**src/rtl/gb_fb_pkg.sv**
```systemverilog
// Shared definitions for the Game Boy LCD capture path and the 160x144x2bpp
// framebuffer it feeds.
//   GB_H_PIX / GB_V_LINES : visible GB frame geometry
//   FB_DEPTH / FB_AW      : framebuffer word count and address width
//   gb_pix_t              : one 2bpp pixel
//   cap_state_t           : capture FSM state encoding
package gb_fb_pkg;

  localparam int GB_H_PIX   = 160;
  localparam int GB_V_LINES = 144;
  localparam int FB_DEPTH   = GB_H_PIX * GB_V_LINES;
  localparam int FB_AW      = 15;

  typedef logic [1:0] gb_pix_t;

  typedef enum logic {
    S_IDLE   = 1'b0,
    S_ACTIVE = 1'b1
  } cap_state_t;

endpackage

```
**src/rtl/gb_sync_edge.sv**
```systemverilog
// Synchronizer plus registered single-edge detector for one asynchronous
// GB LCD control line.
//   clk     in  system clock
//   reset_n in  asynchronous active-low reset
//   din     in  asynchronous input
//   edge_p  out 1-cycle pulse on a rising (RISE=1) or falling (RISE=0) edge
// Pin-to-pulse latency is STAGES+1 clk cycles.
module gb_sync_edge #(
  parameter int STAGES = 2,
  parameter bit RISE   = 1'b1
) (
  input  logic clk,
  input  logic reset_n,
  input  logic din,
  output logic edge_p
);

  logic [STAGES-1:0] sync_q;
  logic              prev_q;
  logic              sync_out;

  assign sync_out = sync_q[STAGES-1];

  always_ff @(posedge clk or negedge reset_n) begin
    if (!reset_n) begin
      sync_q <= '0;
      prev_q <= 1'b0;
      edge_p <= 1'b0;
    end else begin
      sync_q <= {sync_q[STAGES-2:0], din};
      prev_q <= sync_out;
      edge_p <= RISE ? (sync_out & ~prev_q) : (~sync_out & prev_q);
    end
  end

endmodule

```
**src/rtl/gb_lcd_capture.sv**
```systemverilog
// Write side of the GB framebuffer: samples the asynchronous GB LCD bus and
// writes one 2-bit word per pixel at address y*H_PIX+x.
//   clk, reset_n        system clock, async active-low reset
//   gb_clk/hsync/vsync  GB LCD pixel clock, line latch, frame sync (async)
//   gb_d                GB pixel data (async), valid at gb_clk falling edge
//   capture_en          arms capture, sampled at a vsync rising edge
//   fb_wr_addr/data/we  framebuffer write port (we is a 1-cycle strobe)
//   frame_done          pulse when the last line of a frame completes
//   frame_err           pulse on vsync arriving mid-frame
//   line_err            pulse on the first dropped pixel of an overlong line
//   frame_count         completed frames (wraps)
//   err_count           error events (saturates at 255)
// Build option: define GB_CAPTURE_STATS_EN to build frame_count/err_count;
// otherwise both read 0 and no counter flops exist.
module gb_lcd_capture #(
  parameter int H_PIX       = gb_fb_pkg::GB_H_PIX,
  parameter int V_LINES     = gb_fb_pkg::GB_V_LINES,
  parameter int SYNC_STAGES = 2,
  parameter int FB_AW       = gb_fb_pkg::FB_AW
) (
  input  logic             clk,
  input  logic             reset_n,
  input  logic             gb_clk,
  input  logic             gb_hsync,
  input  logic             gb_vsync,
  input  logic [1:0]       gb_d,
  input  logic             capture_en,
  output logic [FB_AW-1:0] fb_wr_addr,
  output logic [1:0]       fb_wr_data,
  output logic             fb_we,
  output logic             frame_done,
  output logic             frame_err,
  output logic             line_err,
  output logic [15:0]      frame_count,
  output logic [7:0]       err_count
);

  import gb_fb_pkg::*;

  // x saturates at H_PIX so it needs room for that value itself.
  localparam int XW = $clog2(H_PIX + 1);
  localparam int YW = (V_LINES > 1) ? $clog2(V_LINES) : 1;

  logic px_fall, hs_rise, vs_rise;

  gb_sync_edge #(.STAGES(SYNC_STAGES), .RISE(1'b0)) u_sync_clk (
    .clk(clk), .reset_n(reset_n), .din(gb_clk), .edge_p(px_fall)
  );

  gb_sync_edge #(.STAGES(SYNC_STAGES), .RISE(1'b1)) u_sync_hs (
    .clk(clk), .reset_n(reset_n), .din(gb_hsync), .edge_p(hs_rise)
  );

  gb_sync_edge #(.STAGES(SYNC_STAGES), .RISE(1'b1)) u_sync_vs (
    .clk(clk), .reset_n(reset_n), .din(gb_vsync), .edge_p(vs_rise)
  );

  // Data gets one flop beyond its synchronizer so it lines up with the
  // registered edge pulse, i.e. it is the value present when gb_clk fell.
  logic [SYNC_STAGES-1:0][1:0] d_sync_q;
  gb_pix_t                     d_dly_q;

  always_ff @(posedge clk or negedge reset_n) begin
    if (!reset_n) begin
      d_sync_q <= '0;
      d_dly_q  <= '0;
    end else begin
      d_sync_q <= {d_sync_q[SYNC_STAGES-2:0], gb_d};
      d_dly_q  <= d_sync_q[SYNC_STAGES-1];
    end
  end

  cap_state_t       state_q;
  logic [XW-1:0]    x_q;
  logic [YW-1:0]    y_q;
  logic [FB_AW-1:0] addr_q;
  logic [FB_AW-1:0] base_q;    // y*H_PIX, advanced by H_PIX per line
  logic             lerr_seen_q;

  always_ff @(posedge clk or negedge reset_n) begin
    if (!reset_n) begin
      state_q     <= S_IDLE;
      x_q         <= '0;
      y_q         <= '0;
      addr_q      <= '0;
      base_q      <= '0;
      lerr_seen_q <= 1'b0;
      fb_wr_addr  <= '0;
      fb_wr_data  <= '0;
      fb_we       <= 1'b0;
      frame_done  <= 1'b0;
      frame_err   <= 1'b0;
      line_err    <= 1'b0;
    end else begin
      fb_we      <= 1'b0;
      frame_done <= 1'b0;
      frame_err  <= 1'b0;
      line_err   <= 1'b0;
      case (state_q)
        S_IDLE: begin
          if (vs_rise && capture_en) begin
            state_q     <= S_ACTIVE;
            x_q         <= '0;
            y_q         <= '0;
            addr_q      <= '0;
            base_q      <= '0;
            lerr_seen_q <= 1'b0;
          end
        end
        S_ACTIVE: begin
          // Priority vsync > hsync > pixel; a losing pixel edge is dropped.
          if (vs_rise) begin
            frame_err   <= 1'b1;
            x_q         <= '0;
            y_q         <= '0;
            addr_q      <= '0;
            base_q      <= '0;
            lerr_seen_q <= 1'b0;
            if (!capture_en) state_q <= S_IDLE;
          end else if (hs_rise) begin
            x_q         <= '0;
            lerr_seen_q <= 1'b0;
            if (y_q == YW'(V_LINES - 1)) begin
              frame_done <= 1'b1;
              state_q    <= S_IDLE;
            end else begin
              y_q    <= y_q + YW'(1);
              base_q <= base_q + FB_AW'(H_PIX);
              addr_q <= base_q + FB_AW'(H_PIX);
            end
          end else if (px_fall) begin
            if (x_q < XW'(H_PIX)) begin
              fb_we      <= 1'b1;
              fb_wr_addr <= addr_q;
              fb_wr_data <= d_dly_q;
              addr_q     <= addr_q + FB_AW'(1);
              x_q        <= x_q + XW'(1);
            end else if (!lerr_seen_q) begin
              line_err    <= 1'b1;
              lerr_seen_q <= 1'b1;
            end
          end
        end
        default: state_q <= S_IDLE;
      endcase
    end
  end

`ifdef GB_CAPTURE_STATS_EN
  logic [15:0] frame_cnt_q;
  logic [7:0]  err_cnt_q;

  // Counts follow the event pulses by one cycle; a simultaneous frame_err
  // and line_err counts once.
  always_ff @(posedge clk or negedge reset_n) begin
    if (!reset_n) begin
      frame_cnt_q <= '0;
      err_cnt_q   <= '0;
    end else begin
      if (frame_done) frame_cnt_q <= frame_cnt_q + 16'd1;
      if ((frame_err || line_err) && (err_cnt_q != 8'hFF))
        err_cnt_q <= err_cnt_q + 8'd1;
    end
  end

  assign frame_count = frame_cnt_q;
  assign err_count   = err_cnt_q;
`else
  assign frame_count = 16'd0;
  assign err_count   = 8'd0;
`endif

endmodule

```
**config.mk**
```make
export PLATFORM = ihp-sg13g2
export DESIGN_NAME = gb_lcd_capture
export DESIGN_NICKNAME = d
export VERILOG_FILES = /design/src/rtl/gb_fb_pkg.sv /design/src/rtl/gb_sync_edge.sv /design/src/rtl/gb_lcd_capture.sv
export SDC_FILE = /design/constraint.sdc
export NUM_CORES = 1
export LEC_CHECK = 0
export BUFFER_PORTS_ARGS = -buffer_cell sg13g2_buf_2
export CAP_MARGIN = 25
export CORE_AREA = 18 18 174 177
export DETAILED_ROUTE_END_ITERATION = 10
export DIE_AREA = 0 0 192 195
export PLACE_DENSITY_LB_ADDON = 0.2
export SLEW_MARGIN = 40
export SYNTH_ARGS = -nofsm -noshare
export SYNTH_HDL_FRONTEND = slang
export SYNTH_SLANG_ARGS = --single-unit
export TNS_END_PERCENT = 1
```
**constraint.sdc**
```tcl
create_clock -name clk -period 1.15 [get_ports clk]
set_input_delay 0.0575 -clock clk [delete_from_list [all_inputs] [get_ports clk]]
set_output_delay 0.0575 -clock clk [all_outputs]
set_load 0.02 [all_outputs]
```
# [Yosys cells after proc, flatten, opt, wreduce, memory -nomap -nowiden]
# Index checks and enable logic that the tools add are counted.
[classes] n_addsub=4 n_lt_le_gt_ge=1 eq_ne=8 n_mux=49 n_bitwise=9 n_reduce_logical=6
[op_table] op="15-bit two-way mux" count=8
[op_table] op="8-bit two-way mux" count=8
[op_table] op="15-bit case mux with 2 select lines" count=2
[op_table] op="8-bit case mux with 2 select lines" count=2
[op_table] op="1-bit two-way mux" count=27
[op_table] op="8-bit by 1-bit adder with 8-bit output, second input constant" count=2
[op_table] op="15-bit by 1-bit adder with 15-bit output, second input constant" count=1
[op_table] op="15-bit by 8-bit adder with 15-bit output, second input constant" count=1
[op_table] op="3-bit AND reduction" count=3
[op_table] op="8-bit equality test, second input constant" count=1
[op_table] op="8-bit less-than comparator, second input constant" count=1
[op_table] op="4-bit by 1-bit inequality test with 1-bit output, second input constant" count=2
[op_table] op="1-bit inverter" count=6
[op_table] op="5-bit AND reduction" count=1
[op_table] op="4-bit by 2-bit inequality test with 1-bit output, second input constant" count=1
[op_table] op="4-bit by 3-bit inequality test with 1-bit output, second input constant" count=1
[op_table] op="1-bit case mux with 2 select lines" count=2
[op_table] op="4-bit AND reduction" count=1
[op_table] op="1-bit AND" count=3
[op_table] op="3-bit by 1-bit inequality test with 1-bit output, second input constant" count=1
[op_table] op="3-bit by 2-bit inequality test with 1-bit output, second input constant" count=1
[op_table] op="2-bit inequality test, second input constant" count=1
[op_table] op="1-bit logical AND" count=1
[totals] regBits=87 input_bits=8 wordCells=101

# [Depth between registers and ports, before layout]
# Gate-level depths: netlist (run 1).
[logic_depth] word_depth=6 ltp_mapped=9 ltp_nobuf=6

# [Modules after synthesis]
# Synthesis (run 1) repeated with hierarchy kept, for this count alone.
[hier_totals] cells_unflattened=389 hier_area_um2=6959.9
[modules_own_cells] mod="gb_lcd_capture" instances=1 cells_per_inst=374 area_per_inst_um2=6334.0 seq_area_each_um2=3429.2
[modules_own_cells] mod="gb_sync_edge" instances=3 cells_per_inst=5 area_per_inst_um2=208.7 seq_area_each_um2=196.0

# [Worst setup path after synthesis (run 1)]
# OpenSTA, ideal clock, no wires.
[synth_timing] path_kind="flip-flop to flip-flop" from="reg y_q[0]" to="reg addr_q[13]" setup_ns=0.129 arrival_time_ns=1.034 t_required_ns=1.021 slack_ns=-0.013 stages_incl_launch_ff=9 n_path_buf=3 path_cell_list="dfrbpq_1 nand4_1 buf_1 nor4_2 or3_1 buf_8 buf_16 nand2_2 o21ai_1"
[synth_via] elab_chain_len=3
[synth_lines] element="from (decl)" line_no="gb_lcd_capture.sv:75" source="logic [YW-1:0] y_q;"
[synth_lines] element="from (signal assigned)" line_no="gb_lcd_capture.sv:127" source="y_q <= y_q + YW'(1);"
[synth_lines] element="8-bit equality test" line_no="gb_lcd_capture.sv:123" source="if (y_q == YW'(V_LINES - 1)) begin"
[synth_lines] element="4-bit by 3-bit inequality test with 1-bit output (no source line)"
[synth_lines] element="4-bit AND reduction (no source line)"
[synth_lines] element="to (signal assigned)" line_no="gb_lcd_capture.sv:129" source="addr_q <= base_q + FB_AW'(H_PIX);"
[synth_lines] element="to (signal assigned)" line_no="gb_lcd_capture.sv:136" source="addr_q <= addr_q + FB_AW'(1);"
[synth_lines] element="to (decl)" line_no="gb_lcd_capture.sv:76" source="logic [FB_AW-1:0] addr_q;"
# No other way between the ends.
# A chain may end at the register's enable or synchronous reset.

# [Final worst setup path (run 1)]
[layout_timing] from="reg state_q" to="reg y_q[3]"
[layout_via] elab_chain_len=3 word_cells_on_any_way=6 cone_classes="eq/ne: 3; mux: 1; bitwise: 1; reduce/logical: 1"
[layout_lines] element="from (decl)" line_no="gb_lcd_capture.sv:73" source="cap_state_t state_q;"
[layout_lines] element="from (signal assigned)" line_no="gb_lcd_capture.sv:82" source="state_q <= S_IDLE;"
[layout_lines] element="from (signal assigned)" line_no="gb_lcd_capture.sv:102" source="state_q <= S_ACTIVE;"
[layout_lines] element="from (signal assigned)" line_no="gb_lcd_capture.sv:119" source="if (!capture_en) state_q <= S_IDLE;"
[layout_lines] element="1-bit inverter"
[layout_lines] element="2-bit inequality test (no source line)"
[layout_lines] element="3-bit AND reduction (no source line)"
# Parallel ways exist; a longest one is shown, timed or not.

==> results of run 1 <==
==> layer usage <==
| metal | vias up | routed length, um | track usage, % |
|---|---|---|---|
| Metal1 | 1648 | - | - |
| Metal2 | 1357 | 7070 | 11.8 |
| Metal3 | 21 | 5880 | 8.16 |
| Metal4 | 0 | 55 | 0 |
| Metal5 | - | 0 | 0 |
==> critical path, delay by kind of cell (launching register included) <==
kind	cells	cell delay, ns
buffers and inverters	3	0.35
flip-flops	1	0.20
AO/OA/AOI/OAI	4	0.46
==> cells by family (layout without fill, tap and decap cells) <==
logic type,after synthesis,after routing
compound gates,77,77
mux,17,17
other cells,1,24
buf+inv,55,174
xor+xnor,18,18
flops,82,82
simple gates,140,140
==> stage by stage <==
| stage | worst slack [ns] | hold WS [ns] | power [mW] | cell area [um^2] |
|---|---|---|---|---|
| 6_report | 0.0150 | 0.0161 | 8.05 | 8980 |
| 5_1_grt | -0.0722 | 0.0107 | 8.35 | 8980 |
| 4_1_cts | 0.00240 | 0.00352 | 8.12 | 8930 |
| 3_5_place_dp | -0.0125 | 0.149 | 5.00 | 8000 |
| 3_3_place_gp | 0.00391 | 0.150 | 4.99 | 8000 |
| 2_1_floorplan | 0.0139 | 0.0897 | 4.72 | 7310 |
==> synthesized netlist by cell type, types with 3 or more instances <==
cell type and n:
nor2_1 25, a21oi_1 15, nand3b_1 4, xor2_1 11, nor4_1 7, buf_8 3, buf_1 34, mux2_1 17
and2_1 8, nand3_1 22, a22oi_1 3, nand2_1 22, or3_1 4, nand4_1 9, inv_1 13, nand2_2 9
and3_1 4, and4_1 7, o21ai_1 47, dfrbpq_1 82, nand2b_1 3, a21o_1 10, xnor2_1 7, nor3_1 9
buf_2 3, nor2b_1 5
==> sequential cells by signal, indices dropped and copies added (netlist names), 2 cells and up <==
| register | count |
|---|---|
| fb_wr_addr | 15 |
| base_q | 10 |
| d_sync_q | 4 |
| d_dly_q | 2 |
| u_sync_clk.sync_q | 2 |
| addr_q | 15 |
| x_q | 8 |
| u_sync_vs.sync_q | 2 |
| y_q | 8 |
| fb_wr_data | 2 |
| u_sync_hs.sync_q | 2 |
==> timing repair <==
| item | 4_1_cts | 5_1_grt |
|---|---|---|
| pin swaps | 0 | 13 |
| cloned | 0 | 0 |
| setup endpoints to repair | 5 | 42 |
| hold buffers | 6 | 0 |
| setup buffers | 0 | 2 |
| gates resized for setup | 1 | 15 |
| endpoints found under the hold margin | 6 | 0 |
==> power breakdown <==
part,switching (mW),internal (mW)
Clock,0.946,2.12
Sequential,0.0877,4.16
Combinational,0.421,0.307
==> cell type report <==
class / instances / area (um^2)
sequential: 82 / 4020
clock buffer: 17 / 749
inverter: 13 / 70.8
fill: 1515 / 15100
tie: 24 / 174
clock inverter: 14 / 76.2
timing repair buffer: 130 / 1220
multi-input combinational: 252 / 2670
==> path summary, 6_finish.rpt <==
kind,to,slack [ns],depth (start not counted)
setup / recovery,y_q[3]$_DFFE_PN0P_,0.02,7
hold / removal,u_sync_clk.sync_q[0]$_DFF_PN0_,0.02,1
setup reg to reg,y_q[3]$_DFFE_PN0P_,0.02,7
hold reg to reg,u_sync_hs.sync_q[1]$_DFF_PN0_,0.19,0
max in group asynchronous,addr_q[0]$_DFFE_PN0P_,0.75,3
min in group clk,u_sync_hs.sync_q[1]$_DFF_PN0_,0.19,0
==> metrics.md, run 1 <==
| Metric | Value |
|---|---|
| Die H | `between 150 and 200 um` |
| Final core occ | `a little under two fifths` |
| Final Hold Fails | `0` |
| Final Max Tran Viols | `0` |
| Number of DRC violations after detailed routing | `0` |
| I/O pin count | `53` |
| Layout Nets | `between 500 and 600` |
| Most frequent cells in the layout | `80 x dfrbpq_1, 68 x buf_1, 47 x o21ai_1, 46 x buf_2, 27 x inv_1` |
| Worst Clk Skew | `0.0261 ns` |
| Final critical path time including I/O delays and setup | `1.13 ns` |
| Synth top area cells | `dfrbpq_1 56%, o21ai_1 6.0%, mux2_1 4.3%, buf_1 3.5%, nand3_1 2.8%` |
| Core outline area | `0.0241 mm^2` |
| # diodes | `0` |
| Row count | `a little over 40` |
| Initial antenna violation count | `0` |
| Sequential area share after synthesis | `56.2%` |
| Post-DRT Antenna Nets | `0` |
| Peak fanout along the critical path | `6` |
| Normalized max-slew margin | `about nine tenths` |
| Part of the cycle the worst path needs | `between 90 and 100%` |
| FMAX | `about 900 MHz` |
| Setup repair after global routing missed its margin | `yes` |
| Hold/Removal Path Class | `input port to async pin` |
| Biggest area consumer among synthesized cells | `dfrbpq_1` |
| Total number of vias | `3,026` |
| CTS tree | `done` |
| Static Leakage | `1000 nW` |
| CTS max path bufs | `2` |
| Leading register cell type out of synthesis | `dfrbpq_1` |
| Distinct cell type count of the synthesized netlist | `33` |
| Placed insts | `493` |
| Share of cell area taken by muxes after synthesis | `around 4.3%` |
| Outcome | `complete, but fails checks` |
| Crit Path Class | `register to register` |
| Post-synthesis share of cell area spent on and, or, nand and nor gates | `between 10% and 20%` |
| Effective utilization at floorplan | `between 20% and 30%` |
| Kind of end point of the critical path | `register` |
| CTS clock-pin slew for the worst setup and hold paths | `roughly 0.03 ns` |
| Post-synthesis cell count | `between 300 and 400` |
| Launching element of the worst setup path | `state_q$_DFF_PN0_` |
| XOR/XNOR share of the synthesized area | `under 10%` |
| Number of max-capacitance violations reported | `0` |
| Synthesis-stage register bit count | `between 80 and 90` |
| Detailed-route vias per instance | `between 5 and 6` |
| Count of yosys warnings during synthesis | `1` |
| Yosys top cell area share | `about 56%` |
| H-tree depth | `4` |
| Transition at the pin with the smallest max-transition slack | `0.233 ns` |
| Setup TNS Final | `0 ns` |
| Slowest Stage Delay on Critical Path | `approximately 0.20 ns` |
| Critical Path Slowest Stage Cell | `dfrbpq_2` |
| Via count of the first global-routing pass | `around 3,300` |
| Worst-skew pair later-pin latency | `approximately 0.31 ns` |
| Average routed wire per standard cell | `24.4 um` |
| Post-synthesis cell area | `slightly above 0.007 mm^2` |
| Worst endpoint data arrival time | `between 1 and 1.5 ns` |
| Area added between synthesis and finish | `25.7%` |
| Detailed Route Iter0 Violations | `between 100 and 150` |
| Overall global routing resource usage | `under 10%` |
| Number of setup violations in the final report | `0` |
| Pwr/cell area | `between 800 and 900 mW/mm^2` |
| Avg Synthesized Cell Area | `18.3 um^2` |
| Layout cell share with drive strength beyond 1 | `17.7%` |
| Compound-Gate Fraction of Synth Area | `a little over a tenth` |
| First drt pass iteration count | `4` |
| Most frequent standard cell in the layout excluding fill and tap cells | `dfrbpq_1` |
| Congestion Overflow GR | `0` |
| Worst reg2reg startpoint | `state_q$_DFF_PN0_` |
| First-pass GRT wire length | `around 21 mm` |
| Final weighted congestion of routability-driven global placement | `about 0.53` |
| Launching element type of the critical path | `register` |
| WP data required | `1.32 ns` |
| Most prevalent standard cell on the critical path | `buf_2` |
| Violated checks | `fanout limit` |
| Non-Filler Instances | `532` |
| Port Buffers | `28` |
| Worst ir drop on vdd | `between 15,000 and 20,000 uV` |
| Pin count of the biggest net entering global routing | `17` |
| Count of clock tree sinks | `82` |
| Max-fanout violation count | `1` |
| Post-DP HPWL | `around 10 mm` |
| Clock root buffer master | `buf_8` |
| Clock buffers created by TritonCTS | `17` |
| Main combinational cell family by area after synthesis | `simple AND/OR/NAND/NOR gates` |
| CP Cell Sequence | `buf_2, o21ai_1, buf_2, o21ai_1, buf_2, a21oi_1, a21o_1` |
| DIE AREA | `0.0374 mm^2` |
| Aggregate routed wire length | `between 10 and 15 mm` |
| Die outline width | `192 um` |
| Tapcell count | `0` |
No activity file was read; power rests on OpenSTA's default activity.
==> inputs of run 2 (changes only) <==
--- a/config.mk
+++ b/config.mk
@@ -11,7 +11,7 @@
 export DETAILED_ROUTE_END_ITERATION = 10
 export DIE_AREA = 0 0 192 195
 export PLACE_DENSITY_LB_ADDON = 0.2
-export SLEW_MARGIN = 40
+export SLEW_MARGIN = 30
 export SYNTH_ARGS = -nofsm -noshare
 export SYNTH_HDL_FRONTEND = slang
 export SYNTH_SLANG_ARGS = --single-unit
==> constraint.sdc (replaced) <==
create_clock -name clk -period 1.3 [get_ports clk]
set_input_delay 0.065 -clock clk [delete_from_list [all_inputs] [get_ports clk]]
set_output_delay 0.065 -clock clk [all_outputs]
set_load 0.02 [all_outputs]
==> run 2 against run 1 <==
  * Critical path depth did not move
  * Power fell by 12%
  * Die area did not move
  * The run still ends with fanout limit unresolved
  * Cell area fell by 2.8%
  * Highest routed layer unchanged
  * First-iteration DRC count fell by 2.5%
==> metrics.md, run 2 (synthesized netlist as in run 1, its figures left out) <==
| Metric | Value |
|---|---|
| First-pass GRT wire length | `20.9 mm (-0.38%)` |
| Part of the cycle the worst path needs | `92.4% (-6.3 points)` |
| Setup repair after global routing missed its margin | `yes` |
| Worst ir drop on vdd | `6550 uV (-60%)` |
| Row count | `41 (unchanged)` |
| Die outline width | `192 um (unchanged)` |
| Reg2Reg Capture Point | `addr_q[2]$_DFFE_PN0P_` |
| Worst-case hold path end point | `u_sync_hs.sync_q[1]$_DFF_PN0_` |
| First drt pass iteration count | `4 (unchanged)` |
| Number of setup violations in the final report | `0 (unchanged)` |
| Peak fanout along the critical path | `7 (+1)` |
| Effective utilization at floorplan | `29.6% (unchanged)` |
| Total number of vias | `2,980 (-1.5%)` |
| Fillers | `1,540 (+1.7%)` |
| Outcome | `complete, but fails checks` |
| Hold path cells | `0` |
| Critical Path Slowest Stage Cell | `dfrbpq_1` |
| FMAX | `833 MHz (-5.5%)` |
| Setup TNS Final | `0 ns (unchanged)` |
| Overall global routing resource usage | `4.90% (-0.010 points)` |
| CTS tree | `done` |
| Clock buffers created by TritonCTS | `17 (unchanged)` |
| Number of DRC violations after detailed routing | `0 (unchanged)` |
| Normalized max-slew margin | `90.0% (-0.71 points)` |
| Final worst hold slack | `0.192 ns (+0.176 ns)` |
| Instance area at placement | `0.00773 mm^2 (-3.3%)` |
| Final worst setup slack | `0.0993 ns (+0.0842 ns)` |
| Worst Clk Skew | `0.00308 ns (-0.0230 ns)` |
| # diodes | `0 (unchanged)` |
| Post-DP HPWL | `9.74 mm (-3.3%)` |
| Worst endpoint data arrival time | `1.38 ns (+0.07 ns)` |
| Post-DRT Antenna Nets | `0 (unchanged)` |
| Biggest regs | `addr_q: 15 flops, fb_wr_addr: 15 flops, base_q: 10 flops` |
| Most frequent cells in the layout | `81 x dfrbpq_1, 51 x buf_1, 47 x o21ai_1, 39 x buf_2, 27 x inv_1` |
| Launching element type of the critical path | `register` |
| Final Hold Fails | `0 (unchanged)` |
| Overall power after layout | `7.08 mW (-12%)` |
| Final critical path time including I/O delays and setup | `1.20 ns (+0.0658 ns)` |
| Worst reg2reg startpoint | `state_q$_DFF_PN0_` |
| Average routed wire per standard cell | `25.5 um (+4.3%)` |
| CTS max path bufs | `2 (unchanged)` |
| Aggregate routed wire length | `12.9 mm (-0.83%)` |
| Worst Setup Slack post-DPL | `0.0459 ns (+0.0584 ns)` |
| Detailed-route vias per instance | `5.89 (+3.5%)` |
| CP Cell Sequence | `buf_2, o21ai_1, and2_1, or3_1, buf_2, o21ai_1, o21ai_1` |
| Clock root buffer master | `buf_8` |
| Design area | `0.00873 mm^2 (-2.8%)` |
| Most prevalent standard cell on the critical path | `o21ai_1` |
| Hold/Removal Path Class | `register to register` |
| Tapcell count | `0 (unchanged)` |
| Violated checks | `fanout limit` |
| Congestion Overflow GR | `0 (unchanged)` |
| Core outline area | `0.0241 mm^2 (unchanged)` |
| CTS clock-pin slew for the worst setup and hold paths | `0.03 ns (about the same)` |
| Crit Path Class | `register to register` |
| Static Leakage | `1010 nW (+1.0%)` |
| Die H | `195 um (unchanged)` |
| DIE AREA | `0.0374 mm^2 (unchanged)` |
| Layout cell share with drive strength beyond 1 | `15.6% (-2.1 points)` |
| Via count of the first global-routing pass | `3,205 (-3.5%)` |
| Number of max-capacitance violations reported | `0 (unchanged)` |
| WP data required | `1.48 ns (+0.16 ns)` |
| Detailed Route Iter0 Violations | `118 (-2.5%)` |
| Layout Nets | `502 (-4.9%)` |
| Final Max Tran Viols | `0 (unchanged)` |
| Worst-skew pair later-pin latency | `0.30 ns (about the same)` |
| Transition at the pin with the smallest max-transition slack | `0.250 ns (+0.0177 ns)` |
| Cell depth of the worst flop-to-flop path | `7 (unchanged)` |
| Start point of the worst min-delay path | `u_sync_hs.sync_q[0]$_DFF_PN0_` |
| Kind of end point of the critical path | `register` |
| Area added between synthesis and finish | `22.1%` |
| Port Buffers | `28 (unchanged)` |
| Count of clock tree sinks | `82 (unchanged)` |
| Max-fanout violation count | `1 (unchanged)` |
| Pin count of the biggest net entering global routing | `17 (unchanged)` |
| Most frequent standard cell in the layout excluding fill and tap cells | `dfrbpq_1` |
| Slowest Stage Delay on Critical Path | `0.24 ns (+0.04 ns)` |
| Final weighted congestion of routability-driven global placement | `0.518 (-2.0%)` |
| Reg-to-reg slack, setup | `0.1 ns (+0.08 ns)` |
| Initial antenna violation count | `0 (unchanged)` |
| I/O pin count | `53 (unchanged)` |
| Pwr/cell area | `811 mW/mm^2 (-9.5%)` |
| H-tree depth | `4 (unchanged)` |
[run 2: how the worst max path moves through the flow]
stage | from | endpoint | slack (ns) | cells after the start
after global placement | state_q$_DFF_PN0_ | x_q[2]$_DFFE_PN0P_ | 0.06 | 7
final | state_q$_DFF_PN0_ | addr_q[2]$_DFFE_PN0P_ | 0.1 | 7
after detailed placement | state_q$_DFF_PN0_ | x_q[2]$_DFFE_PN0P_ | 0.05 | 7
after CTS | state_q$_DFF_PN0_ | x_q[2]$_DFFE_PN0P_ | 0.04 | 7
after global routing | u_sync_hs.edge_p$_DFF_PN0_ | addr_q[3]$_DFFE_PN0P_ | -0.02 | 8
after floorplan | y_q[0]$_DFFE_PN0P_ | addr_q[13]$_DFFE_PN0P_ | 0.14 | 8
[run 2: worst max-delay path: cells and delay by family, from the launching register on]
kind	cells	cell delay [ns]
buffers and inverters	2	0.25
DFF	1	0.24
and+or+nand+nor	2	0.34
AOI/OAI and AO/OA	3	0.26
[run 2: through the flow]
stage | cells | utilization [%]
finish | 506 | 36.2
global route | 506 | 36.2
CTS | 504 | 36.0
detailed placement | 466 | 32.1
global placement | 466 | 32.1
floorplan | 413 | -
[run 2: where the power goes]
part	internal, mW	total [mW]	switching, mW
clock	1.87	2.71	0.840
sequential	3.68	3.77	0.0889
combinational	0.237	0.592	0.355
[run 2: cell type report]
cell class | instances | area, um^2 | share of cell area, %
clock inverters | 14 | 76.2 | 0.873
flip-flops and latches | 82 | 4020 | 46.1
clock buffers | 17 | 749 | 8.59
multi-input cells | 252 | 2670 | 30.6
inverters | 13 | 70.8 | 0.811
tie cells | 24 | 174 | 2.00
repair buffers | 104 | 967 | 11.1
[run 2: what timing repair did]
item,4_1_cts,5_1_grt
resized for setup,0,7
hold buffers,7,0
endpoints found under the hold margin,7,0
setup endpoints to repair,0,19
setup buffers,0,2
[run 2: layer usage]
| metal | track usage [%] | vias to the layer above | share of wire [%] | wire, um |
|---|---|---|---|---|
| Metal3 | 8.38 | 30 | 47 | 6000 |
| Metal4 | 0.0233 | 0 | 1.2 | 160 |
| Metal5 | 0 | - | 0 | 0 |
| Metal2 | 11.5 | 1353 | 52 | 6730 |
| Metal1 | - | 1597 | - | - |
==> inputs of run 3 (changes only) <==
--- a/config.mk
+++ b/config.mk
@@ -10,6 +10,7 @@
 export CORE_AREA = 18 18 174 177
 export DETAILED_ROUTE_END_ITERATION = 10
 export DIE_AREA = 0 0 192 195
+export MAX_ROUTING_LAYER = Metal4
 export PLACE_DENSITY_LB_ADDON = 0.2
 export SLEW_MARGIN = 30
 export SYNTH_ARGS = -nofsm -noshare
==> run 3 against run 2 <==
  * The run still ends with fanout limit unresolved
  * Cell area did not move
  * Via count rose by 0.30%
  * Largest cell class unchanged
  * Global-route usage rose by 1.9 points
  * Setup slack got worse by 0.0022 ns
  * Register-to-register slack barely moved
  * Critical path depth did not move
  * Final cell count did not move
  * Sequential power barely moved
  * Sequential share of layout area did not move
  * Largest power group unchanged
==> metrics.md, run 3 (synthesized netlist as in run 1, its figures left out) <==
| Metric | Value |
|---|---|
| Outcome | `complete, but fails checks` |
| Violated checks | `fanout limit` |
| Final weighted congestion of routability-driven global placement | `0.647 (+25%)` |
| Post-DRT Antenna Nets | `0 (unchanged)` |
| Instance area at placement | `0.00773 mm^2 (unchanged)` |
| Total number of vias | `2,989 (+0.30%)` |
| Static Leakage | `1010 nW (unchanged)` |
| Average routed wire per standard cell | `25.4 um (-0.12%)` |
| Worst reg2reg startpoint | `y_q[2]$_DFFE_PN0P_` |
| Clk pwr share | `38.4% (about the same)` |
| Launching element type of the critical path | `register` |
| Setup TNS Final | `0 ns (unchanged)` |
| Biggest regs | `addr_q: 15 flops, fb_wr_addr: 15 flops, base_q: 10 flops` |
| DIE AREA | `0.0374 mm^2 (unchanged)` |
| Global routing usage on Metal4 | `0.0233% (unchanged)` |
| H-tree depth | `4 (unchanged)` |
| Port Buffers | `28 (unchanged)` |
| Final critical path time including I/O delays and setup | `1.20 ns (+0.00221 ns)` |
| Crit Path Class | `register to register` |
| Tapcell count | `0 (unchanged)` |
| Final Hold Fails | `0 (unchanged)` |
| Reg2Reg Capture Point | `addr_q[1]$_DFFE_PN0P_` |
| Worst-case hold path end point | `u_sync_hs.sync_q[1]$_DFF_PN0_` |
| Overall global routing resource usage | `6.77% (+1.9 points)` |
| Die outline width | `192 um (unchanged)` |
| Final Max Tran Viols | `0 (unchanged)` |
| Most frequent standard cell in the layout excluding fill and tap cells | `dfrbpq_1` |
| Count of clock tree sinks | `82 (unchanged)` |
| CTS max path bufs | `2 (unchanged)` |
| Internal power component | `5.79 mW (about the same)` |
| Grt Metal3 use | `8.38% (unchanged)` |
| Aggregate routed wire length | `12.9 mm (-0.12%)` |
| Number of max-capacitance violations reported | `0 (unchanged)` |
| Final worst setup slack | `0.0970 ns (-0.00221 ns)` |
| Worst Setup Slack post-DPL | `0.0459 ns (unchanged)` |
| Reg-to-reg slack, setup | `0.1 ns (about the same)` |
| Transition at the pin with the smallest max-transition slack | `0.243 ns (-0.00744 ns)` |
| Post-DP HPWL | `9.74 mm (unchanged)` |
| Fraction of Metal2 tracks used by global routing | `11.5% (+0.035 points)` |
| Proportion of total power due to net switching | `18.2% (+0.021 points)` |
| Peak fanout along the critical path | `7 (unchanged)` |
| Kind of end point of the critical path | `register` |
| Wl on Metal2 | `6.73 mm (about the same)` |
| FMAX | `831 MHz (-0.18%)` |
| Initial antenna violation count | `0 (unchanged)` |
| Row count | `41 (unchanged)` |
| Congestion Overflow GR | `0 (unchanged)` |
| Max-fanout violation count | `1 (unchanged)` |
| Design area | `0.00873 mm^2 (unchanged)` |
| Part of the cycle the worst path needs | `92.5% (+0.17 points)` |
| Sequential share of power | `53.3% (about the same)` |
| Pin count of the biggest net entering global routing | `17 (unchanged)` |
| Gate power share | `8.4% (about the same)` |
| Effective utilization at floorplan | `29.6% (unchanged)` |
| CTS clock-pin slew for the worst setup and hold paths | `0.03 ns (about the same)` |
| Number of setup violations in the final report | `0 (unchanged)` |
| Most frequent cells in the layout | `81 x dfrbpq_1, 51 x buf_1, 47 x o21ai_1, 39 x buf_2, 27 x inv_1` |
| Hold/Removal Path Class | `register to register` |
| Layout cell share with drive strength beyond 1 | `15.6% (unchanged)` |
| First drt pass iteration count | `4 (unchanged)` |
| Detailed-route vias per instance | `5.91 (+0.30%)` |
| Hold path cells | `0 (unchanged)` |
| Worst ir drop on vdd | `6540 uV (-0.14%)` |
| Grt peak-use layer | `Metal2` |
| Start point of the worst min-delay path | `u_sync_hs.sync_q[0]$_DFF_PN0_` |
| Number of DRC violations after detailed routing | `0 (unchanged)` |
| Die H | `195 um (unchanged)` |
| CTS tree | `done` |
| Clock root buffer master | `buf_8` |
| Worst Clk Skew | `0.00470 ns (+0.00162 ns)` |
| Worst endpoint data arrival time | `1.37 ns (about the same)` |
| Normalized max-slew margin | `90.3% (+0.30 points)` |
| Clock buffers created by TritonCTS | `17 (unchanged)` |
| # diodes | `0 (unchanged)` |
| Amount of wire on Metal4 after detailed routing | `133 um (-17%)` |
| Worst-skew pair later-pin latency | `0.30 ns (about the same)` |
| Power dissipated by switching net loads | `1.29 mW (+0.14%)` |
| Total length of routed Metal3 wires | `6.01 mm (+0.12%)` |
| Core outline area | `0.0241 mm^2 (unchanged)` |
| Layout Nets | `502 (unchanged)` |
| Placed insts | `466 (unchanged)` |
| First-pass GRT wire length | `21.0 mm (+0.34%)` |
| Pwr/cell area | `811 mW/mm^2 (about the same)` |
| WP data required | `1.46 ns (-0.02 ns)` |
| I/O pin count | `53 (unchanged)` |
| Setup repair after global routing missed its margin | `yes` |
| Via count of the first global-routing pass | `3,225 (+0.62%)` |
| Area added between synthesis and finish | `22.1% (unchanged)` |
| Detailed Route Iter0 Violations | `118 (unchanged)` |
| Non-Filler Instances | `506 (unchanged)` |
| Cell depth of the worst flop-to-flop path | `7 (unchanged)` |
[run 3: cell counts in the layout (fill, tap and decap cells not counted)]
Identical to the previous run, type by type.
[run 3: metal layers]
layer   vias up  share of wire [%]
Metal1     1597                  -
Metal5        -                  0
Metal4        0                1.0
Metal2     1358                 52
Metal3       34                 47
[run 3: how the worst max path moves through the flow]
| stage | startpoint | end | slack (ns) | cells after the start |
|---|---|---|---|---|
| after floorplan | y_q[0]$_DFFE_PN0P_ | addr_q[13]$_DFFE_PN0P_ | 0.14 | 8 |
| after global placement | state_q$_DFF_PN0_ | x_q[2]$_DFFE_PN0P_ | 0.06 | 7 |
| after detailed placement | state_q$_DFF_PN0_ | x_q[2]$_DFFE_PN0P_ | 0.05 | 7 |
| after CTS | state_q$_DFF_PN0_ | x_q[2]$_DFFE_PN0P_ | 0.04 | 7 |
| after global routing | u_sync_hs.edge_p$_DFF_PN0_ | addr_q[3]$_DFFE_PN0P_ | -0.02 | 8 |
| final | y_q[2]$_DFFE_PN0P_ | addr_q[1]$_DFFE_PN0P_ | 0.1 | 7 |
[run 3: repair_timing]
action,CTS,global route
endpoints found under the setup margin,0,19
hold buffers,7,0
endpoints found under the hold margin,7,0
setup buffers,0,2
resized for setup,0,7
[run 3: stage by stage]
stage | hold WS (ns) | power [mW] | util (%)
after floorplan | 0.0972 | 4.17 | -
after global placement | 0.156 | 4.37 | 32.1
after detailed placement | 0.157 | 4.38 | 32.1
after CTS | 0.192 | 7.14 | 36.0
after global routing | 0.195 | 7.34 | 36.2
final | 0.192 | 7.08 | 36.2
[run 3: final cells by class]
type / count / area (um^2)
inverter: 13 / 70.8
sequential: 82 / 4020
clock inverter: 14 / 76.2
fill: 1540 / 15400
clock buffer: 17 / 749
multi-input combinational: 252 / 2670
timing repair buffer: 104 / 967
tie: 24 / 174
[run 3: power by group through the flow]
stage          clock [mW]  combinational (mW)  sequential (mW)
2_1_floorplan           0               0.344             3.83
3_3_place_gp            0               0.573             3.80
3_5_place_dp            0               0.579             3.80
4_1_cts              2.77               0.597             3.77
5_1_grt              2.88               0.666             3.79
6_report             2.72               0.593             3.77
[run 3: critical path, stage by stage, from the launching register on]
cell      delay, ns
dfrbpq_1       0.20
nand4_1        0.13
buf_4          0.13
nor4_2         0.17
or3_1          0.18
buf_2          0.14
o21ai_1        0.08
o21ai_1        0.05
